### src/rtl/uart_pkg.sv
`default_nettype none
// +------------------------------------------------------------------+
// | uart_pkg : shared types and constants for the UART word path      |
// | Rev 1.0  : initial release                                       |
// +------------------------------------------------------------------+
package uart_pkg;

  typedef logic [7:0]  byte_t;
  typedef logic [31:0] word_t;

  typedef enum logic [3:0] {
    ST_IDLE  = 4'b0001,
    ST_LOAD  = 4'b0010,
    ST_SEND  = 4'b0100,
    ST_GUARD = 4'b1000
  } sender_state_t;

  // Handshake bytes exchanged with the program loader
  localparam byte_t C_LOADER_ACK  = 8'h99;
  localparam byte_t C_LOADER_DONE = 8'haa;

  localparam logic [1:0] C_LAST_BYTE = 2'd3;

endpackage
`default_nettype wire

### src/rtl/uart_word_sender_if.sv
`default_nettype none
// +------------------------------------------------------------------+
// | uart_word_sender_if : producer + UART-side bundle of the sender   |
// | Rev 1.0  : initial release                                       |
// +------------------------------------------------------------------+
interface uart_word_sender_if;
  import uart_pkg::*;

  logic  word_valid;
  word_t word_data;
  logic  word_ready;
  logic  tx_enable;
  logic  tx_busy;
  logic  tx_start;
  byte_t sdata;
  logic  pending;

  modport master (
    output word_valid, word_data, tx_enable, tx_busy,
    input  word_ready, tx_start, sdata, pending
  );

  modport slave (
    input  word_valid, word_data, tx_enable, tx_busy,
    output word_ready, tx_start, sdata, pending
  );

endinterface
`default_nettype wire

### src/rtl/uart_word_sender_fifo.sv
`default_nettype none
// +------------------------------------------------------------------+
// | word_fifo : show-ahead FIFO of 32-bit words (DEPTH power of two)  |
// | Rev 1.0  : initial release                                       |
// +------------------------------------------------------------------+
module word_fifo
  import uart_pkg::*;
#(
  parameter int DEPTH = 16
) (
  input  wire logic  clock,
  input  wire logic  reset,
  input  wire logic  push,
  input  wire word_t din,
  input  wire logic  pop,
  output word_t      dout,
  output logic       full,
  output logic       empty
);

  localparam int C_AW = $clog2(DEPTH);

  word_t           r_mem [DEPTH];
  logic [C_AW:0]   r_wr_ptr;
  logic [C_AW:0]   r_rd_ptr;
  logic            w_do_push;
  logic            w_do_pop;

  assign w_do_push = push & ~full;
  assign w_do_pop  = pop & ~empty;

  always_ff @(posedge clock) begin
    if (reset) begin
      r_wr_ptr <= '0;
      r_rd_ptr <= '0;
    end else begin
      if (w_do_push) r_wr_ptr <= r_wr_ptr + 1'b1;
      if (w_do_pop)  r_rd_ptr <= r_rd_ptr + 1'b1;
    end
  end

  always_ff @(posedge clock) begin
    if (w_do_push) r_mem[r_wr_ptr[C_AW-1:0]] <= din;
  end

  // Extra pointer bit distinguishes full from empty when the indices match
  assign dout  = r_mem[r_rd_ptr[C_AW-1:0]];
  assign empty = (r_wr_ptr == r_rd_ptr);
  assign full  = (r_wr_ptr[C_AW] != r_rd_ptr[C_AW]) &&
                 (r_wr_ptr[C_AW-1:0] == r_rd_ptr[C_AW-1:0]);

endmodule
`default_nettype wire

### src/rtl/uart_word_sender.sv
`default_nettype none
// +------------------------------------------------------------------+
// | uart_word_sender : buffers 32-bit words, sends them LSB byte first|
// | Option   : UART_WORD_SENDER_FIFO_EN selects FIFO vs holding reg   |
// | Rev 1.0  : initial release                                       |
// +------------------------------------------------------------------+
module uart_word_sender
  import uart_pkg::*;
#(
  parameter int FIFO_DEPTH = 16
) (
  input  wire logic          clock,
  input  wire logic          reset,
  uart_word_sender_if.slave  bus
);

  sender_state_t r_state;
  sender_state_t w_state_nxt;

  word_t       r_shift;
  word_t       w_shift_nxt;
  logic [1:0]  r_byte_idx;
  logic [1:0]  w_byte_idx_nxt;
  logic        r_tx_start;
  logic        w_tx_start_nxt;
  byte_t       r_sdata;
  byte_t       w_sdata_nxt;

  logic        w_buf_full;
  logic        w_buf_empty;
  word_t       w_buf_head;
  logic        w_push;
  logic        w_pop;

  assign w_push = bus.word_valid & ~w_buf_full;
  assign w_pop  = (r_state == ST_LOAD);

`ifdef UART_WORD_SENDER_FIFO_EN
  word_fifo #(
    .DEPTH (FIFO_DEPTH)
  ) u_word_fifo (
    .clock (clock),
    .reset (reset),
    .push  (w_push),
    .din   (bus.word_data),
    .pop   (w_pop),
    .dout  (w_buf_head),
    .full  (w_buf_full),
    .empty (w_buf_empty)
  );
`else
  logic  r_hold_valid;
  word_t r_hold_data;

  // Push needs an empty register and pop a full one, so they never coincide
  always_ff @(posedge clock) begin
    if (reset) begin
      r_hold_valid <= 1'b0;
      r_hold_data  <= '0;
    end else if (w_push) begin
      r_hold_valid <= 1'b1;
      r_hold_data  <= bus.word_data;
    end else if (w_pop) begin
      r_hold_valid <= 1'b0;
    end
  end

  assign w_buf_full  = r_hold_valid;
  assign w_buf_empty = ~r_hold_valid;
  assign w_buf_head  = r_hold_data;
`endif

  always_ff @(posedge clock) begin
    if (reset) r_state <= ST_IDLE;
    else       r_state <= w_state_nxt;
  end

  always_comb begin
    w_state_nxt = r_state;
    unique case (r_state)
      ST_IDLE:  if (!w_buf_empty && bus.tx_enable) w_state_nxt = ST_LOAD;
      ST_LOAD:  w_state_nxt = ST_SEND;
      ST_SEND:  if (!bus.tx_busy) w_state_nxt = ST_GUARD;
      ST_GUARD: w_state_nxt = (r_byte_idx == C_LAST_BYTE) ? ST_IDLE : ST_SEND;
      default:  w_state_nxt = ST_IDLE;
    endcase
  end

  // GUARD spends one cycle with tx_start low so a lagging tx_busy is seen in SEND
  always_comb begin
    w_tx_start_nxt = 1'b0;
    w_sdata_nxt    = r_sdata;
    w_shift_nxt    = r_shift;
    w_byte_idx_nxt = r_byte_idx;
    unique case (r_state)
      ST_LOAD: begin
        w_shift_nxt    = w_buf_head;
        w_byte_idx_nxt = 2'd0;
      end
      ST_SEND: begin
        if (!bus.tx_busy) begin
          w_tx_start_nxt = 1'b1;
          w_sdata_nxt    = r_shift[7:0];
        end
      end
      ST_GUARD: begin
        w_shift_nxt    = r_shift >> 8;
        w_byte_idx_nxt = r_byte_idx + 2'd1;
      end
      default: ;
    endcase
  end

  always_ff @(posedge clock) begin
    if (reset) begin
      r_tx_start <= 1'b0;
      r_sdata    <= 8'h00;
      r_shift    <= '0;
      r_byte_idx <= 2'd0;
    end else begin
      r_tx_start <= w_tx_start_nxt;
      r_sdata    <= w_sdata_nxt;
      r_shift    <= w_shift_nxt;
      r_byte_idx <= w_byte_idx_nxt;
    end
  end

  assign bus.word_ready = ~w_buf_full;
  assign bus.tx_start   = r_tx_start;
  assign bus.sdata      = r_sdata;
  assign bus.pending    = ~w_buf_empty | (r_state != ST_IDLE);

endmodule
`default_nettype wire

### src/flat_wrapper.sv
// flat-port wrapper written by rule: the top's interface ports become plain ports
module uart_word_sender_flat import uart_pkg::*;
#(
  parameter int FIFO_DEPTH = 16
)
  (clock, reset, bus_word_valid, bus_word_data, bus_tx_enable, bus_tx_busy, bus_word_ready, bus_tx_start, bus_sdata, bus_pending);
  uart_word_sender_if bus_i ();
  input  wire logic clock;
  input  wire logic reset;
  input wire logic [$bits(bus_i.word_valid)-1:0] bus_word_valid;
  input wire logic [$bits(bus_i.word_data)-1:0] bus_word_data;
  input wire logic [$bits(bus_i.tx_enable)-1:0] bus_tx_enable;
  input wire logic [$bits(bus_i.tx_busy)-1:0] bus_tx_busy;
  output wire logic [$bits(bus_i.word_ready)-1:0] bus_word_ready;
  output wire logic [$bits(bus_i.tx_start)-1:0] bus_tx_start;
  output wire logic [$bits(bus_i.sdata)-1:0] bus_sdata;
  output wire logic [$bits(bus_i.pending)-1:0] bus_pending;
  assign bus_i.word_valid = bus_word_valid;
  assign bus_i.word_data = bus_word_data;
  assign bus_i.tx_enable = bus_tx_enable;
  assign bus_i.tx_busy = bus_tx_busy;
  assign bus_word_ready = bus_i.word_ready;
  assign bus_tx_start = bus_i.tx_start;
  assign bus_sdata = bus_i.sdata;
  assign bus_pending = bus_i.pending;
  uart_word_sender #(.FIFO_DEPTH(FIFO_DEPTH)) u_core (.clock(clock), .reset(reset), .bus(bus_i));
endmodule
### config.mk
export PLATFORM = asap7
export DESIGN_NAME = uart_word_sender_flat
export DESIGN_NICKNAME = d
export VERILOG_FILES = /design/src/rtl/uart_pkg.sv /design/src/rtl/uart_word_sender_if.sv /design/src/rtl/uart_word_sender_fifo.sv /design/src/rtl/uart_word_sender.sv /design/src/flat_wrapper.sv
export SDC_FILE = /design/constraint.sdc
export NUM_CORES = 1
export LEC_CHECK = 0
export ABC_AREA = 1
export CAP_MARGIN = 30
export CORE_MARGIN = 1.2
export CORE_UTILIZATION = 45
export CORNER = TC
export CTS_BUF_LIST = BUFx16f_ASAP7_75t_R
export DETAILED_ROUTE_END_ITERATION = 6
export DONT_BUFFER_PORTS = 1
export PLACE_DENSITY = 0.59
export SLEW_MARGIN = 20
export SYNTH_ARGS = -nofsm -noshare
export SYNTH_HDL_FRONTEND = slang
export SYNTH_SLANG_ARGS = --single-unit
### constraint.sdc
# times in ps, capacitances in fF
create_clock -name clock -period 690 [get_ports clock]
set_clock_uncertainty 5 [all_clocks]
set_input_delay 34.5 -clock clock [delete_from_list [all_inputs] [get_ports clock]]
set_output_delay 34.5 -clock clock [all_outputs]
set_load 3 [all_outputs]
==> results of run 1 <==
-- metal layers --
layer	up-vias	part of all wire, %	global-route usage [%]
M2	1811	43	14.4
M6	0	0	0
M5	0	4.4	3.00
M4	40	5.6	2.05
M1	1461	-	-
M7	-	0	0
M3	106	47	11.8
-- worst paths after layout --
path,slack [ps],endpoint,startpoint
min reg2reg,63,u_core.r_shift[26]$_SDFFE_PP0P_,u_core.r_hold_data[26]$_SDFFE_PP0P_
max,282,u_core.bus.sdata[2]$_SDFFE_PP0P_,u_core.r_state[1]$_SDFFE_PP0P_
max reg2reg,282,u_core.bus.sdata[2]$_SDFFE_PP0P_,u_core.r_state[1]$_SDFFE_PP0P_
min,8,u_core.r_state[1]$_SDFFE_PP0P_,bus_tx_enable
-- state kept, by name, summed over array words and instances, names as in the netlist --
signal	count
u_core.r_hold_data	32
u_core.bus.tx_start	1
u_core.r_byte_idx	2
u_core.bus.sdata	8
u_core.r_hold_valid	1
u_core.r_state	4
u_core.r_shift	32
-- cell usage in the layout, fill, tap and decap left out --
cell       n
NAND2x1   92
DFFHQNx1  80
AOI21x1   70
INVx1     51
BUFx2     33
OA211x2   32
OAI21x1   26
NOR3x1    24
BUFx16f   10
NOR2x1     9
OR3x1      8
NAND2x2    6
INVx2      5
AND2x2     3
NOR2x2     3
AO21x1     2
NAND3x1    1
INVx3      1
BUFx8      1
BUFx3      1
-- worst register-to-register path, stage by stage, from the launching register on --
cell and delay, ps:
DFFHQNx1 74, NAND2x2 90, NOR2x1 59, NAND2x1 79
INVx2 54, NAND2x1 26, AOI21x1 12
-- area by class of cell --
cell class / count / area (um^2)
Fill cell: 667 / 61.1
Multi-Input combinational cell: 276 / 30.2
Sequential cell: 80 / 23.3
Clock buffer: 10 / 3.21
Timing Repair Buffer: 35 / 2.67
Tap cell: 82 / 2.39
Inverter: 52 / 2.32
Clock inverter: 5 / 0.277
-- power by group through the flow --
stage	combinational [mW]	sequential [mW]	clock, mW
3_3_place_gp	0.0557	0.161	0
5_1_grt	0.0647	0.158	0.164
2_1_floorplan	0.0615	0.159	0
6_report	0.0612	0.158	0.157
3_5_place_dp	0.0559	0.161	0
4_1_cts	0.0616	0.158	0.160
-- kinds of logic after synthesis --
family / count (synthesis) / synth area share (%)
compound gates: 130 / 25.8
simple gates: 146 / 25.8
buf+inv: 83 / 8.56
flops: 80 / 39.8
-- per-stage QoR --
step / instances / setup WS (ps) / util (%)
after global placement: 491 / 284 / 46.5
after global routing: 540 / 260 / 51.3
after floorplan: 439 / 430 / -
after CTS: 540 / 275 / 51.3
after detailed placement: 491 / 281 / 46.5
final: 540 / 282 / 51.3
-- cell usage after synthesis, drive strengths merged, types with 2 or more instances --
master	number	area (um^2)
NOR2	12	1.22
NAND2	98	8.92
OA211	32	3.73
AOI21	70	8.16
DFFHQN	80	23.3
INV	52	2.32
OR3	8	0.700
NOR3	24	3.85
OAI21	26	3.03
BUF	31	2.70
AO21	2	0.175
AND2	3	0.262
-- repair_timing --
action | in CTS | in global routing
endpoints found under the setup margin | 0 | 0
hold endpoints to repair | 78 | 0
hold buffers | 34 | 0
==> impl_metrics.env, run 1 <==
export IMPL_postSynthAreaPerCell_um2=0.133
export IMPL_period_share_pct=59.2
export IMPL_power_share_combinational_pct=16.3
export IMPL_via_per_inst=6.33
export IMPL_power_switching_mw=0.107
export IMPL_initial_core_util_pct=46.7
export IMPL_ys_async_sr_fraction_pct=0
export IMPL_cts_sinks=80
export IMPL_grt_pass1_wl_um=1580
export IMPL_grtUsageTotal_pct=6.35
export IMPL_dp_hpwl_um=623
export IMPL_clockBufferDepth=2
export IMPL_area_delta_synth_final_pct=9.98
export IMPL_ir_drop_v=0.00187
export IMPL_p_int_mw=0.269
export IMPL_worst_pin_slew_ps=211
export IMPL_num_rows=41
export IMPL_syn_inst=439
export IMPL_final_max_slew_viol_count=0
export IMPL_drive_above_1_share_pct=20.7
export IMPL_num_antenna_cells=0
export IMPL_route_vias_total=3418
export IMPL_hold_viol=0
export IMPL_crit_top_cell="NAND2x1"
export IMPL_ant_nets=0
export IMPL_fin_area_um2=64.4
export IMPL_m2_length_um=402
export IMPL_numPortBuffers=0
export IMPL_rr_worst_depth=6
export IMPL_core_um2=126
export IMPL_m4_length_um=52
export IMPL_grt_max_degree=66
export IMPL_timing_fmax_ghz=2.45
export IMPL_fin_hold_ws_ps=7.69
export IMPL_synth_fp_nets=476
export IMPL_synth_ff_type="DFFHQNx1"
export IMPL_nNetsFinal=491
export IMPL_power_leakage_nw=51.7
export IMPL_clk_pin_slew_ps=11
export IMPL_total_power_mw=0.376
export IMPL_crit_fanout=26
export IMPL_fin_crit_ps=408
export IMPL_whs_path_depth=4
export IMPL_slowest_delay_ps=90
export IMPL_slew_headroom_pct=34.0
export IMPL_cp_slowest_cell="NAND2x2"
export IMPL_numCtsBuffers=9
export IMPL_outcome="finished, final reports clean"
export IMPL_setup_violations_final=0
export IMPL_die_y_um=13.8
export IMPL_cts_root_buffer="BUFx16f"
export IMPL_m3RoutedLength_um=435
export IMPL_dieArea_um2=191
export IMPL_cp_depth=6
export IMPL_clk_latency_ps=48
export IMPL_postCtsSetupRepairBufs=0
export IMPL_hold_path_class="primary input to flip-flop"
export IMPL_ys_seq_elements=80
export IMPL_tns_ps=0
export IMPL_yosysUniqueCellTypes=19
export IMPL_arrival_ps=441
export IMPL_grt_pass1_vias=3421
export IMPL_synth_seq_area_share_pct=39.8
export IMPL_h_tree_depth=3
export IMPL_synthesis_area_um2=58.6
export IMPL_cp_required_ps=723
export IMPL_wl_um=932
export IMPL_powerDensity_mw_per_mm2=5830
export IMPL_crit_type="flip-flop to flip-flop"
export IMPL_cp_cell_sequence="NAND2x2 > NOR2x1 > NAND2x1 > INVx2 > NAND2x1 > AOI21x1"
export IMPL_switching_share_pct=28.4
export IMPL_drt_iter0_drc=41
export IMPL_cpLargestDelayFamily="simple AND/OR/NAND/NOR gates"
export IMPL_overflow=0
export IMPL_ys_warn_count=1
export IMPL_startpoint_type="flip-flop"
export IMPL_rsz0062_at_grt="false"
export IMPL_p_clk_share_pct=41.8
export IMPL_gp_congestion=0.513
export IMPL_drc=0
export IMPL_cts_tree="built"
export IMPL_place_area_um2=58.3
export IMPL_ios=48
export IMPL_die_w_um=13.8
export IMPL_drt_pass1_iter_count=3
export IMPL_path_buf_inv=1
export IMPL_cp_end_kind="flip-flop"
export IMPL_p_seq_share_pct=41.9
export IMPL_detail_route_wl_per_cell_um=1.73
export IMPL_maxCapViolations=0
Power figures use the tool's default switching activity.
==> run 2: changes to the inputs <==
--- a/config.mk
+++ b/config.mk
@@ -5,7 +5,7 @@
 export SDC_FILE = /design/constraint.sdc
 export NUM_CORES = 1
 export LEC_CHECK = 0
-export ABC_AREA = 1
+export ABC_AREA = 0
 export CAP_MARGIN = 30
 export CORE_MARGIN = 1.2
 export CORE_UTILIZATION = 45
==> constraint.sdc (replaced) <==
# times in ps, capacitances in fF
create_clock -name clock -period 380 [get_ports clock]
set_clock_uncertainty 5 [all_clocks]
set_input_delay 19 -clock clock [delete_from_list [all_inputs] [get_ports clock]]
set_output_delay 19 -clock clock [all_outputs]
set_load 3 [all_outputs]
==> impl_metrics.env, run 2 <==
export IMPL_m2_length_um=353
export IMPL_numCtsBuffers=9
export IMPL_ir_drop_v=0.00413
export IMPL_m3RoutedLength_um=400
export IMPL_core_um2=109
export IMPL_die_w_um=13.0
export IMPL_synth_ff_type="DFFHQNx1"
export IMPL_wl_um=845
export IMPL_ys_async_sr_fraction_pct=0
export IMPL_drt_iter0_drc=85
export IMPL_m4_length_um=54
export IMPL_initial_core_util_pct=46.9
export IMPL_synth_seq_area_share_pct=45.8
export IMPL_synth_fp_nets=391
export IMPL_synth_area_leaders="DFFHQNx1, NAND2x1, OA211x2"
export IMPL_synth_top_cell_area_share_pct=45.8
export IMPL_grt_pass1_vias=3058
export IMPL_nNetsFinal=442
export IMPL_layout_common_cells="NAND2x1, DFFHQNx1, BUFx2"
export IMPL_switching_share_pct=24.1
export IMPL_fin_crit_ps=285
export IMPL_final_core_util_pct=53.4
export IMPL_cts_resized=0
export IMPL_numPortBuffers=0
export IMPL_synthesis_area_um2=50.9
export IMPL_synth_most_common_cell="NAND2x1"
export IMPL_timing_fmax_ghz=3.51
export IMPL_syn_inst=354
export IMPL_power_leakage_nw=52.5
export IMPL_yosysTopAreaCell="DFFHQNx1"
export IMPL_tns_ps=0
export IMPL_final_common_cell="NAND2x1"
export IMPL_h_tree_depth=3
export IMPL_cp_end_kind="flip-flop"
export IMPL_grtUsageTotal_pct=6.34
export IMPL_postSynthAreaPerCell_um2=0.144
export IMPL_cts_root_buffer="BUFx16f"
export IMPL_grt_pass1_wl_um=1380
export IMPL_detail_route_wl_per_cell_um=1.74
export IMPL_slew_headroom_pct=47.9
export IMPL_final_max_slew_viol_count=0
export IMPL_arrival_ps=320
export IMPL_cp_required_ps=415
export IMPL_p_int_mw=0.477
export IMPL_cts_tree="built"
export IMPL_drc=0
export IMPL_period_share_pct=74.9
export IMPL_num_antenna_cells=0
export IMPL_cts_sinks=80
export IMPL_grt_max_degree=66
export IMPL_ys_top_cells_by_count="NAND2x1, DFFHQNx1, OA211x2"
export IMPL_p_clk_share_pct=42.6
export IMPL_via_per_inst=6.58
export IMPL_ys_seq_elements=80
export IMPL_area_delta_synth_final_pct=13.9
export IMPL_num_rows=38
export IMPL_drive_above_1_share_pct=41.8
export IMPL_postCtsSetupRepairBufs=0
export IMPL_outcome="finished, final reports clean"
export IMPL_crit_fanout=18
export IMPL_yosysUniqueCellTypes=25
export IMPL_hold_path_class="primary input to flip-flop"
export IMPL_gp_congestion=0.510
export IMPL_p_seq_share_pct=45.3
export IMPL_maxCapViolations=0
export IMPL_worst_pin_slew_ps=167
export IMPL_power_share_combinational_pct=12.1
export IMPL_powerDensity_mw_per_mm2=10800
export IMPL_hold_viol=0
export IMPL_ant_nets=0
export IMPL_dp_hpwl_um=525
export IMPL_drt_pass1_iter_count=3
export IMPL_total_power_mw=0.629
export IMPL_route_vias_total=3193
export IMPL_clk_pin_slew_ps=11
export IMPL_rsz0062_at_grt="false"
export IMPL_dieArea_um2=170
export IMPL_setup_violations_final=0
export IMPL_overflow=0
export IMPL_power_switching_mw=0.152
export IMPL_die_y_um=13.0
export IMPL_clk_latency_ps=47
export IMPL_clockBufferDepth=2
export IMPL_ios=48
export IMPL_startpoint_type="flip-flop"
export IMPL_crit_type="flip-flop to flip-flop"
export IMPL_ys_warn_count=1
[run 2: path summary, 6_finish.rpt]
check                                      startpoint                            endpoint  slack [ps]  cells after the start
hold / removal                       bus_word_data[4]  u_core.r_hold_data[4]$_SDFFE_PP0P_           1                      2
setup / recovery       u_core.r_state[3]$_SDFFE_PP0P_     u_core.r_shift[19]$_SDFFE_PP0P_          95                      5
hold reg to reg   u_core.r_hold_data[26]$_SDFFE_PP0P_     u_core.r_shift[26]$_SDFFE_PP0P_          65                      2
setup reg to reg       u_core.r_state[3]$_SDFFE_PP0P_     u_core.r_shift[19]$_SDFFE_PP0P_          95                      5
[run 2: cells by family after synthesis]
family,after synthesis,synth area share [%]
flip-flops,80,45.8
XOR/XNOR,2,0.630
buffers and inverters,46,8.53
AND/OR/NAND/NOR,140,24.6
AO/OA/AOI/OAI,86,20.5
[run 2: cell type report]
| cell class | instances | area [um^2] |
|---|---|---|
| clock inverters | 6 | 0.365 |
| well taps | 76 | 2.22 |
| repair buffers | 70 | 5.22 |
| inverters | 16 | 0.714 |
| fillers | 566 | 50.6 |
| clock buffers | 9 | 2.89 |
| multi-input cells | 228 | 23.3 |
| flip-flops and latches | 80 | 23.3 |
[run 2: layer usage]
| layer | track usage, % | part of all wire (%) |
|---|---|---|
| M5 | 3.17 | 4.3 |
| M6 | 0 | 0 |
| M3 | 12.1 | 47 |
| M2 | 14.1 | 42 |
| M7 | 0 | 0 |
| M4 | 1.75 | 6.4 |
[run 2: repair_timing]
action / 4_1_cts / 5_1_grt
hold endpoints to repair: 61 / 2
hold buffers: 64 / 2
setup endpoints to repair: 0 / 0
[run 2: power groups by stage]
| stage | Clock (mW) | Combinational, mW | Sequential [mW] |
|---|---|---|---|
| after floorplan | 0 | 0.0678 | 0.286 |
| after global placement | 0 | 0.0594 | 0.291 |
| after detailed placement | 0 | 0.0596 | 0.291 |
| after CTS | 0.271 | 0.0759 | 0.285 |
| after global routing | 0.280 | 0.0804 | 0.286 |
| final | 0.268 | 0.0763 | 0.285 |
[run 2: critical path, stage by stage (launching register included)]
cell and delay [ps]:
DFFHQNx1 74, INVx2 19, AND4x2 75, BUFx3 49, NAND2x1 12, AO32x2 37
[run 2: per-stage QoR]
stage               cells  setup WS, ps  instance area (um^2)  hold slack, ps
floorplan             354           149                  50.9            33.2
finish                485          95.3                  58.0            1.09
global placement      404           106                  49.9            15.0
global route          485          89.6                  58.0           0.445
CTS                   483          99.0                  57.8          0.0872
detailed placement    404           102                  49.9            15.8
==> run 3: changes to the inputs <==
--- a/config.mk
+++ b/config.mk
@@ -13,7 +13,7 @@
 export CTS_BUF_LIST = BUFx16f_ASAP7_75t_R
 export DETAILED_ROUTE_END_ITERATION = 6
 export DONT_BUFFER_PORTS = 1
-export PLACE_DENSITY = 0.59
+export PLACE_DENSITY = 0.61
 export SLEW_MARGIN = 20
 export SYNTH_ARGS = -nofsm -noshare
 export SYNTH_HDL_FRONTEND = slang
==> constraint.sdc (replaced) <==
# times in ps, capacitances in fF
create_clock -name clock -period 230 [get_ports clock]
set_clock_uncertainty 5 [all_clocks]
set_input_delay 11.5 -clock clock [delete_from_list [all_inputs] [get_ports clock]]
set_output_delay 11.5 -clock clock [all_outputs]
set_load 3 [all_outputs]
==> impl_metrics.env, run 3 (synthesized netlist as in run 2, its figures left out) <==
export IMPL_final_max_slew_viol_count=0
export IMPL_path_buf_inv=2
export IMPL_cts_root_buffer="BUFx16f"
export IMPL_drc=0
export IMPL_place_area_um2=51.4
export IMPL_drt_iter0_drc=79
export IMPL_dieArea_um2=170
export IMPL_overflow=0
export IMPL_cts_sinks=80
export IMPL_outcome="finished, final reports clean"
export IMPL_ant_nets=0
export IMPL_final_core_util_pct=55.8
export IMPL_h_tree_depth=3
export IMPL_power_leakage_nw=58.4
export IMPL_nNetsFinal=462
export IMPL_grt_pass1_wl_um=1420
export IMPL_route_vias_total=3224
export IMPL_cp_cell_sequence="INVx2 > AND4x2 > BUFx3 > NAND2x1 > AO32x2"
export IMPL_fin_hold_ws_ps=2.37
export IMPL_ir_drop_v=0.00731
export IMPL_layoutNonFillerInstCount=506
export IMPL_slowest_delay_ps=74
export IMPL_fin_crit_ps=229
export IMPL_dp_cells=416
export IMPL_clockBufferDepth=2
export IMPL_die_w_um=13.0
export IMPL_cp_required_ps=265
export IMPL_wl_um=862
export IMPL_worst_pin_slew_ps=155
export IMPL_area_delta_synth_final_pct=19.1
export IMPL_hold_viol=0
export IMPL_via_per_inst=6.37
export IMPL_num_antenna_cells=0
export IMPL_setup_violations_final=0
export IMPL_slew_headroom_pct=51.4
export IMPL_tns_ps=0
export IMPL_m2_length_um=350
export IMPL_m4_length_um=57
export IMPL_numPortBuffers=0
export IMPL_die_y_um=13.0
export IMPL_hold_path_class="primary input to flip-flop"
export IMPL_dp_hpwl_um=557
export IMPL_cpLargestDelayFamily="flip-flops"
export IMPL_initial_core_util_pct=46.9
export IMPL_cp_slowest_cell="DFFHQNx2"
export IMPL_ios=48
export IMPL_drive_above_1_share_pct=45.1
export IMPL_cp_end_kind="flip-flop"
export IMPL_drt_pass1_iter_count=4
export IMPL_num_rows=38
export IMPL_grt_max_degree=52
export IMPL_crit_fanout=7
export IMPL_powerDensity_mw_per_mm2=17900
export IMPL_startpoint_type="flip-flop"
export IMPL_maxCapViolations=0
export IMPL_numCtsBuffers=9
export IMPL_dpl_worst_slack_ps=-2.80
export IMPL_crit_type="flip-flop to flip-flop"
export IMPL_total_power_mw=1.08
export IMPL_cts_tree="built"
export IMPL_arrival_ps=264
export IMPL_layout_common_cells="NAND2x1, DFFHQNx1, BUFx2"
export IMPL_m3RoutedLength_um=419
export IMPL_core_um2=109
export IMPL_clk_latency_ps=47
export IMPL_grt_pass1_vias=3263
export IMPL_period_share_pct=99.8
export IMPL_timing_fmax_ghz=4.36
export IMPL_grtUsageTotal_pct=6.57
export IMPL_setup_slack_ps=0.560
export IMPL_detail_route_wl_per_cell_um=1.70
export IMPL_final_common_cell="NAND2x1"
export IMPL_gp_congestion=0.533
export IMPL_rsz0062_at_grt="true"
export IMPL_fin_area_um2=60.6
export IMPL_clk_pin_slew_ps=11
==> run 3: cell types whose count changed in the layout (fill, tap and decap cells not counted), moves of 2 or more <==
cell,delta
BUFx6f,+8
BUFx2,+3
INVx3,-2
BUFx3,+8
==> run 3: what timing repair did <==
| action | in CTS | in global routing |
|---|---|---|
| gates cloned | 2 | 1 |
| gates resized for setup | 2 | 5 |
| setup endpoints to repair | 20 | 32 |
| hold endpoints to repair | 61 | 0 |
| pin swaps | 1 | 9 |
| setup buffers | 3 | 0 |
| hold buffers | 68 | 0 |
==> run 3: worst paths after layout <==
path / from / to / slack [ps] / cells after the start
setup / recovery: u_core.r_state[3]$_SDFFE_PP0P_ / u_core.r_shift[10]$_SDFFE_PP0P_ / 0.6 / 5
hold / removal: bus_word_valid / u_core.r_hold_valid$_SDFFE_PP0P_ / 2 / 3
setup reg to reg: u_core.r_state[3]$_SDFFE_PP0P_ / u_core.r_shift[10]$_SDFFE_PP0P_ / 0.6 / 5
hold reg to reg: u_core.r_hold_data[31]$_SDFFE_PP0P_ / u_core.r_shift[31]$_SDFFE_PP0P_ / 66 / 2
==> run 3: layout make-up <==
class,count,area [um^2]
inverters,16,0.714
repair buffers,90,7.51
clock buffers,10,3.21
fillers,576,48.0
clock inverters,6,0.321
multi-input cells,228,23.3
well taps,76,2.22
flip-flops and latches,80,23.3
==> run 3: routing by layer <==
| layer | global-route usage [%] | vias to the layer above | part of all wire, % |
|---|---|---|---|
| M5 | 2.88 | 0 | 4.1 |
| M6 | 0 | 0 | 0 |
| M1 | - | 1360 | - |
| M7 | 0 | - | 0 |
| M4 | 2.13 | 35 | 6.6 |
| M2 | 14.1 | 1700 | 41 |
| M3 | 13.0 | 129 | 49 |
==> run 3: worst reg2reg max path, stage delays in order, from the launching register on <==
cell,delay (ps)
DFFHQNx2,74
INVx2,17
AND4x2,50
BUFx3,31
NAND2x1,10
AO32x2,36
==> run 3: power breakdown <==
part / switching [mW] / leakage (nW) / internal, mW
sequential: 0.0199 / 17.8 / 0.447
combinational: 0.0663 / 35.2 / 0.0788
clock: 0.168 / 5.37 / 0.303
total: 0.255 / 58.4 / 0.829
